`src/rtl/coef_updater.sv`:
```
// Gradient-descent coefficient updater: accumulates sum(e) and sum(e*x) per epoch, then nudges b0/b1.
// Optional macro COEF_UPD_SAT_EN: saturating accumulators and clamped coefficient updates (default wraps).
module coef_updater #(
    parameter int DATA_W   = 20,
    parameter int FRAC_W   = 10,
    parameter int CNT_W    = 8,
    parameter int LR_SHIFT = 4,
    parameter int ACC_W    = 32
) (
    input  logic                     clk,
    input  logic                     rst,
    input  logic                     load_init,
    input  logic signed [DATA_W-1:0] b0_init,
    input  logic signed [DATA_W-1:0] b1_init,
    input  logic                     start,
    input  logic        [CNT_W-1:0]  n_samples,
    input  logic signed [DATA_W-1:0] x_in,
    input  logic signed [DATA_W-1:0] e_in,
    input  logic                     e_valid,
    output logic                     e_ready,
    output logic signed [DATA_W-1:0] b0_out,
    output logic signed [DATA_W-1:0] b1_out,
    output logic                     busy,
    output logic                     update_done,
    output logic        [CNT_W-1:0]  epoch_cnt
);

    typedef enum logic [1:0] {IDLE, ACCUM, UPDATE, DONE} state_t;

`ifdef COEF_UPD_SAT_EN
    localparam logic signed [ACC_W-1:0]  ACC_MAX  = {1'b0, {(ACC_W-1){1'b1}}};
    localparam logic signed [ACC_W-1:0]  ACC_MIN  = {1'b1, {(ACC_W-1){1'b0}}};
    localparam logic signed [DATA_W-1:0] DATA_MAX = {1'b0, {(DATA_W-1){1'b1}}};
    localparam logic signed [DATA_W-1:0] DATA_MIN = {1'b1, {(DATA_W-1){1'b0}}};
    localparam logic signed [ACC_W-1:0]  D_MAX_A  = ACC_W'(DATA_MAX);
    localparam logic signed [ACC_W-1:0]  D_MIN_A  = ACC_W'(DATA_MIN);
`endif

    function automatic logic signed [ACC_W-1:0] acc_add(input logic signed [ACC_W-1:0] a,
                                                        input logic signed [ACC_W-1:0] b);
`ifdef COEF_UPD_SAT_EN
        logic signed [ACC_W:0] s;
        s = {a[ACC_W-1], a} + {b[ACC_W-1], b};
        if (s[ACC_W] != s[ACC_W-1])
            return s[ACC_W] ? ACC_MIN : ACC_MAX;
        return s[ACC_W-1:0];
`else
        return a + b;
`endif
    endfunction

    function automatic logic signed [DATA_W-1:0] to_data(input logic signed [ACC_W-1:0] v);
`ifdef COEF_UPD_SAT_EN
        if (v > D_MAX_A) return DATA_MAX;
        if (v < D_MIN_A) return DATA_MIN;
`endif
        return DATA_W'(v);
    endfunction

    function automatic logic signed [DATA_W-1:0] coef_add(input logic signed [DATA_W-1:0] a,
                                                          input logic signed [DATA_W-1:0] b);
`ifdef COEF_UPD_SAT_EN
        logic signed [DATA_W:0] s;
        s = {a[DATA_W-1], a} + {b[DATA_W-1], b};
        if (s[DATA_W] != s[DATA_W-1])
            return s[DATA_W] ? DATA_MIN : DATA_MAX;
        return s[DATA_W-1:0];
`else
        return a + b;
`endif
    endfunction

    state_t                     state_q;
    logic signed [DATA_W-1:0]   b0_q, b1_q;
    logic signed [ACC_W-1:0]    sum_e_q, sum_ex_q;
    logic        [CNT_W-1:0]    cnt_q, n_q, epoch_q;
    logic                       e_ready_q, busy_q, done_q;

    logic signed [ACC_W-1:0]    e_ext, prod_acc, sum_e_d, sum_ex_d;
    logic signed [2*DATA_W-1:0] prod;
    logic signed [DATA_W-1:0]   b0_d, b1_d;
    logic        [CNT_W-1:0]    cnt_d;

    // Product keeps full precision; only the rescaled value is narrowed to the accumulator.
    always_comb begin
        e_ext    = ACC_W'(e_in);
        prod     = x_in * e_in;
        prod_acc = ACC_W'(prod >>> FRAC_W);
        sum_e_d  = acc_add(sum_e_q, e_ext);
        sum_ex_d = acc_add(sum_ex_q, prod_acc);
        cnt_d    = cnt_q + CNT_W'(1);
        b0_d     = coef_add(b0_q, to_data(sum_e_q  >>> LR_SHIFT));
        b1_d     = coef_add(b1_q, to_data(sum_ex_q >>> LR_SHIFT));
    end

    always_ff @(posedge clk) begin
        if (!rst) begin
            state_q   <= IDLE;
            b0_q      <= '0;
            b1_q      <= '0;
            sum_e_q   <= '0;
            sum_ex_q  <= '0;
            cnt_q     <= '0;
            n_q       <= '0;
            epoch_q   <= '0;
            e_ready_q <= 1'b0;
            busy_q    <= 1'b0;
            done_q    <= 1'b0;
        end else begin
            case (state_q)
                IDLE: begin
                    done_q <= 1'b0;
                    if (load_init) begin
                        b0_q <= b0_init;
                        b1_q <= b1_init;
                    end
                    if (start) begin
                        n_q      <= n_samples;
                        sum_e_q  <= '0;
                        sum_ex_q <= '0;
                        cnt_q    <= '0;
                        busy_q   <= 1'b1;
                        if (n_samples == '0) begin
                            state_q   <= UPDATE;
                            e_ready_q <= 1'b0;
                        end else begin
                            state_q   <= ACCUM;
                            e_ready_q <= 1'b1;
                        end
                    end
                end
                ACCUM: begin
                    if (e_valid && e_ready_q) begin
                        sum_e_q  <= sum_e_d;
                        sum_ex_q <= sum_ex_d;
                        cnt_q    <= cnt_d;
                        if (cnt_d == n_q) begin
                            state_q   <= UPDATE;
                            e_ready_q <= 1'b0;
                        end
                    end
                end
                UPDATE: begin
                    b0_q    <= b0_d;
                    b1_q    <= b1_d;
                    epoch_q <= epoch_q + CNT_W'(1);
                    busy_q  <= 1'b0;
                    done_q  <= 1'b1;
                    state_q <= DONE;
                end
                default: begin
                    done_q  <= 1'b0;
                    state_q <= IDLE;
                end
            endcase
        end
    end

    assign e_ready     = e_ready_q;
    assign busy        = busy_q;
    assign update_done = done_q;
    assign b0_out      = b0_q;
    assign b1_out      = b1_q;
    assign epoch_cnt   = epoch_q;

endmodule

```
`config.mk`:
```
export PLATFORM = asap7
export DESIGN_NAME = coef_updater
export DESIGN_NICKNAME = d
export VERILOG_FILES = /design/src/rtl/coef_updater.sv
export SDC_FILE = /design/constraint.sdc
export NUM_CORES = 1
export LEC_CHECK = 0
export BUFFER_PORTS_ARGS = -buffer_cell BUFx3_ASAP7_75t_R
export CAP_MARGIN = 20
export CORE_MARGIN = 2.5
export CORE_UTILIZATION = 45
export CORNER = TC
export CTS_CLUSTER_DIAMETER = 30
export CTS_CLUSTER_SIZE = 8
export DETAILED_ROUTE_END_ITERATION = 8
export SLEW_MARGIN = 20
export SYNTH_ARGS = -nofsm -noshare
export SYNTH_HDL_FRONTEND = slang
export SYNTH_SLANG_ARGS = --single-unit
```
`constraint.sdc`:
```
# times in ps, capacitances in fF
create_clock -name clk -period 1439 [get_ports clk]
set_clock_uncertainty 20 [all_clocks]
set_input_delay 71.95 -clock clk [delete_from_list [all_inputs] [get_ports clk]]
set_output_delay 71.95 -clock clk [all_outputs]
set_load 2 [all_outputs]
```
==> results of run 1 <==
[per-stage QoR]
stage | utilization | cell area (µm²)
after global placement | 0.4676 | 337.5
after detailed placement | 0.4676 | 337.5
after floorplan | - | 329.8
after global routing | 0.4782 | 345.1
final | 0.4782 | 345.1
after CTS | 0.4782 | 345.1
[synth_stat cells, types with 19 or more instances]
master	n
AND3x1	85
OR3x1	48
OR2x2	46
XNOR2x2	183
AND2x2	397
OAI21x1	37
AND4x1	23
FAx1	349
DFFHQNx1	117
MAJx2	143
BUFx2	164
NAND2x1	105
AO21x1	79
NOR2x1	88
OA21x2	110
XOR2x2	82
AOI21x1	19
AO32x1	22
INVx1	727
OA211x2	47
[worst paths after layout]
path,cells past startpoint,slack [ps],end
max,32,292,sum_ex_q[22]
min,2,6,b1_out[2]
max reg2reg,25,632,b1_out[19]
min reg2reg,1,41,b1_out[0]
[cells by family (layout without fill, tap and decap cells)]
group / count (synthesis) / count (layout) / share of synthesized area
buffers and inverters: 896 / 907 / 0.1343
AND/OR/NAND/NOR: 828 / 828 / 0.2254
adder cells (fa/ha/maj): 492 / 492 / 0.2729
AO/OA/AOI/OAI: 380 / 380 / 0.1330
XOR/XNOR: 269 / 269 / 0.1310
flip-flops: 117 / 117 / 0.1034
[sequential cells by signal (all words and copies together), names as in the netlist]
signal	cells
b0_out	20
cnt_q	8
update_done	1
n_q	8
sum_ex_q	24
sum_e_q	24
state_q	2
busy	1
e_ready	1
b1_out	20
epoch_cnt	8
[area by class of cell]
cell class                 count  area, µm²
clock inverter                 3     0.2187
fill                        3875      376.6
timing repair buffer         148      12.95
clock buffer                  29      7.421
tap                          248      7.232
multi-input combinational   1969      251.4
sequential                   117      34.12
inverter                     727      31.80
[worst reg2reg max path, stage by stage (launching register included)]
cell      delay (ps)
DFFHQNx1          69
INVx1             41
FAx1              30
INVx1             20
FAx1              21
INVx1             22
FAx1              26
INVx1             21
FAx1              28
MAJx2             37
MAJx2             32
MAJx2             30
MAJx2             31
MAJx2             30
MAJx2             31
MAJx2             30
MAJx2             31
MAJx2             30
MAJx2             31
MAJx2             30
MAJx2             31
MAJx2             29
MAJx2             28
XNOR2x2           27
AO221x1           28
INVx1             10
[routing by layer]
| layer | part of all wire | GRT usage | vias up |
|---|---|---|---|
| M7 | 0 | 0 | - |
| M6 | 0 | 0 | 0 |
| M5 | 0.015 | 0.01150 | 0 |
| M4 | 0.10 | 0.01908 | 73 |
| M3 | 0.49 | 0.1802 | 1305 |
| M2 | 0.40 | 0.2182 | 13410 |
| M1 | - | - | 8303 |
==> results_dict.tcl, run 1 <==
set metrics [dict create \
    drt.antenna.violating_nets 0 \
    io_pins 144 \
    setup-violations-final 0 \
    grt_pass1_vias 22410 \
    detailedPlace.worstSlack_ps 216.2 \
    cpPeakStageDelay_ps 108 \
    placed_cells 3209 \
    status "complete, no violations" \
    cp-start-kind "input port" \
    worstSetupPathType "input port to flop" \
    rsz0062_at_grt "false" \
    fin_cells 3241 \
    vias 23090 \
    start_util 0.4570 \
    cts_hold_buf 0 \
    route.m4.wl_um 758 \
    maxCapViolations 0 \
    fin_setup_tns_ps 0 \
    yosys_warnings 1 \
    cp.arrival_ps 1193 \
    slew_headroom 0.3037 \
    drcViolationCount 0 \
    cts_resized 0 \
    crit_slowest_cell "FAx1" \
    clock_sinks 117 \
    root_buffer "BUFx8" \
    hp-class "input port to flop" \
    rr_startpoint "sum_ex_q[5]" \
    viasPerCell 7.125 \
    tightest_slew_ps 222.8 \
    min_from "b1_init[2]" \
    die_h_um 32.07 \
    area_growth_pct 4.641 \
    clk_latency_ps 80 \
    cp-startpoint "e_in[19]" \
    grt_pass1_wl_um 11980 \
    htreeDepth 4 \
    post_route_cells_drive_above_1_share 0.4053 \
    wl_m3_um 3678 \
    dp_hpwl_um 6044 \
    synth_nets 3424 \
    io_buffers 143 \
    synth_seq_cells 117 \
    crit_fanout 16 \
    layout_common_cells "727 x INVx1, 397 x AND2x2, 349 x FAx1" \
    clk_pin_slew_ps 11 \
    diodes 0 \
    grtUsageTotal 0.08875 \
    cts_tree "built" \
    worstSetupEndpointType "flop" \
    grt_max_degree 73 \
    grt_overflow 0 \
    rows 99 \
    syn_area_um2 329.8 \
    yosysUniqueCellTypes 44 \
    maxSlewViolCount 0 \
    postCtsSetupRepairBufs 0 \
    die_w_um 32.07 \
    layout_commonest_cell "INVx1" \
    wirelength_um 7573 \
    core_area_um2 721.7 \
    setup_ws_ps 291.9 \
    wl_m2_um 3023 \
    synth_area_leaders "FAx1 22%, AND2x2 11%, DFFHQNx1 10%" \
    synthArstFlopShare 0 \
    syn_avg_cell_area_um2 0.1106 \
    dr.pass1.iters 6 \
    holdWs_ps 5.625 \
    cts.path.max_buffers 2 \
    synth_top_area_share 0.2160 \
    gp_congestion 0.5733 \
    cp.required_ps 1485 \
    ys_seq_area_frac 0.1034 \
    synth_cells 2982 \
    finalHoldViolations 0 \
    fin_crit_ps 1147 \
    fmax_mhz 871.8 \
    synth_ff_type "DFFHQNx1" \
    synth_area_leader_cell "FAx1" \
    cp_top_family "adder cells" \
    drt_iter0_markers 564 \
    cp_num_buf_inv 8 \
    wire_per_inst_um 2.337 \
    nets 3422 \
    die-area_mm2 0.001029 \
    min_period_over_period 0.7971 \
    cts_buffers 17 \
]
Power of run 1 is left out: the tool's default activity adds up to more than one toggle a clock period on the data nets, which glitch-free logic cannot reach.
==> run 2: changes to the inputs <==
Clock period 1439 ps to 1160 ps, I/O delays scaled along.
==> results_dict.tcl, run 2 (synthesis results as in run 1) <==
set metrics [dict create \
    root_buffer "BUFx8" \
    grtUsageTotal 0.09102 \
    min_period_over_period 0.9410 \
    setup-violations-final 0 \
    crit_fanout 27 \
    cts_buffers 17 \
    setup_ws_ps 68.48 \
    detailedPlace.worstSlack_ps 0.3122 \
    viasPerCell 7.124 \
    rows 99 \
    num-fill-cells 3884 \
    clk_pin_slew_ps 11 \
    wire_per_inst_um 2.363 \
    htreeDepth 4 \
    timing.rr.end "b1_out[19]" \
    post_route_cells_drive_above_1_share 0.4191 \
    worstSetupEndpointType "flop" \
    reg2reg_slack_ps 343 \
    cts_resized 0 \
    crit_end "sum_ex_q[22]" \
    drcViolationCount 0 \
    clock_sinks 117 \
    drt_iter0_markers 623 \
    die_w_um 32.07 \
    crit_slowest_cell "FAx1" \
    slew_headroom 0.3533 \
    fin_crit_ps 1092 \
    wirelength_um 7826 \
    fmax_mhz 916.2 \
    status "complete, no violations" \
    cts.path.max_buffers 2 \
    layout_top_registers "sum_e_q: 24 flops, sum_ex_q: 24 flops" \
    min_from "b1_init[8]" \
    cpPeakStageDelay_ps 100 \
    wl_m3_um 3859 \
    core_area_um2 721.7 \
    dr.pass1.iters 4 \
    cp.arrival_ps 1139 \
    route.m4.wl_um 775 \
    ff2ff_path_depth 25 \
    die-area_mm2 0.001029 \
    layout_commonest_cell "INVx1" \
    finalHoldViolations 0 \
    grt_max_degree 74 \
    worstSetupPathType "input port to flop" \
    vias 23590 \
    die_h_um 32.07 \
    cts_tree "built" \
    maxSlewViolCount 0 \
    area_growth_pct 6.361 \
    grt_overflow 0 \
    cp-startpoint "e_in[10]" \
    layout_common_cells "727 x INVx1, 397 x AND2x2, 349 x FAx1" \
    grt_pass1_wl_um 12200 \
    dp_hpwl_um 6500 \
    io_buffers 143 \
    clk_latency_ps 82 \
    io_pins 144 \
    drt.antenna.violating_nets 0 \
    gp_congestion 0.6003 \
    rsz0062_at_grt "false" \
    cp.required_ps 1207 \
    cpMostUsedCell "FAx1" \
    hp-class "input port to flop" \
    wl_m2_um 3050 \
    grt_pass1_vias 22600 \
    diodes 0 \
    cp-start-kind "input port" \
    start_util 0.4570 \
    nets 3495 \
    tightest_slew_ps 206.9 \
    maxCapViolations 0 \
    rr_startpoint "sum_ex_q[5]" \
]
run 2: cell types whose count changed in the layout (fill, tap and decap cells not counted), sizes merged:
cell,change
BUF,+73
INV,-2
run 2: repair_timing:
| action | in CTS | in global routing |
|---|---|---|
| setup buffers | 0 | 0 |
| hold endpoints to repair | 28 | 0 |
| hold buffers | 28 | 0 |
run 2: worst min path at each step:
stage | endpoint | slack, ps | depth (start not counted)
final | b1_out[8] | 5 | 3
after floorplan | b1_out[0] | 36 | 1
after CTS | b1_out[9] | 2 | 3
after detailed placement | b1_out[0] | 39 | 1
after global routing | b1_out[8] | 1 | 3
after global placement | b1_out[0] | 38 | 1
run 2: worst max-delay path: cells and delay by family:
family                   cells  cell delay [ps]
buffers and inverters        7              135
AO/OA/AOI/OAI                3               77
AND/OR/NAND/NOR              6              150
adder cells (fa/ha/maj)     12              550
XOR/XNOR                     3              127
run 2: layer usage:
layer  GRT usage  up-vias  part of all wire
M7             0        -                 0
M6             0        0                 0
M5       0.01341        0             0.018
M4       0.02041      103             0.099
M3        0.1861     1309              0.49
M2        0.2201    13730              0.39
M1             -     8449                 -
run 2: layout make-up:
type | instances | area [µm²] | share of cell area
multi-input cells | 1969 | 251.4 | 0.7166
flip-flops and latches | 117 | 34.12 | 0.09725
inverters | 727 | 31.80 | 0.09064
repair buffers | 221 | 19.39 | 0.05528
well taps | 248 | 7.232 | 0.02061
clock buffers | 29 | 6.794 | 0.01937
clock inverters | 1 | 0.07290 | 0.0002078
run 2: through the flow:
step | TNS [ps] | hold WS (ps) | area (µm²) | std cells | utilization
CTS | 0 | 1.837 | 350.8 | 3312 | 0.4861
detailed placement | 0 | 39.34 | 341.9 | 3254 | 0.4737
floorplan | 0 | 35.56 | 329.8 | 2982 | -
finish | 0 | 4.713 | 350.8 | 3312 | 0.4861
global placement | -10.34 | 37.66 | 341.9 | 3254 | 0.4737
global route | 0 | 1.473 | 350.8 | 3312 | 0.4861
Power of run 2 is left out for the same reason.
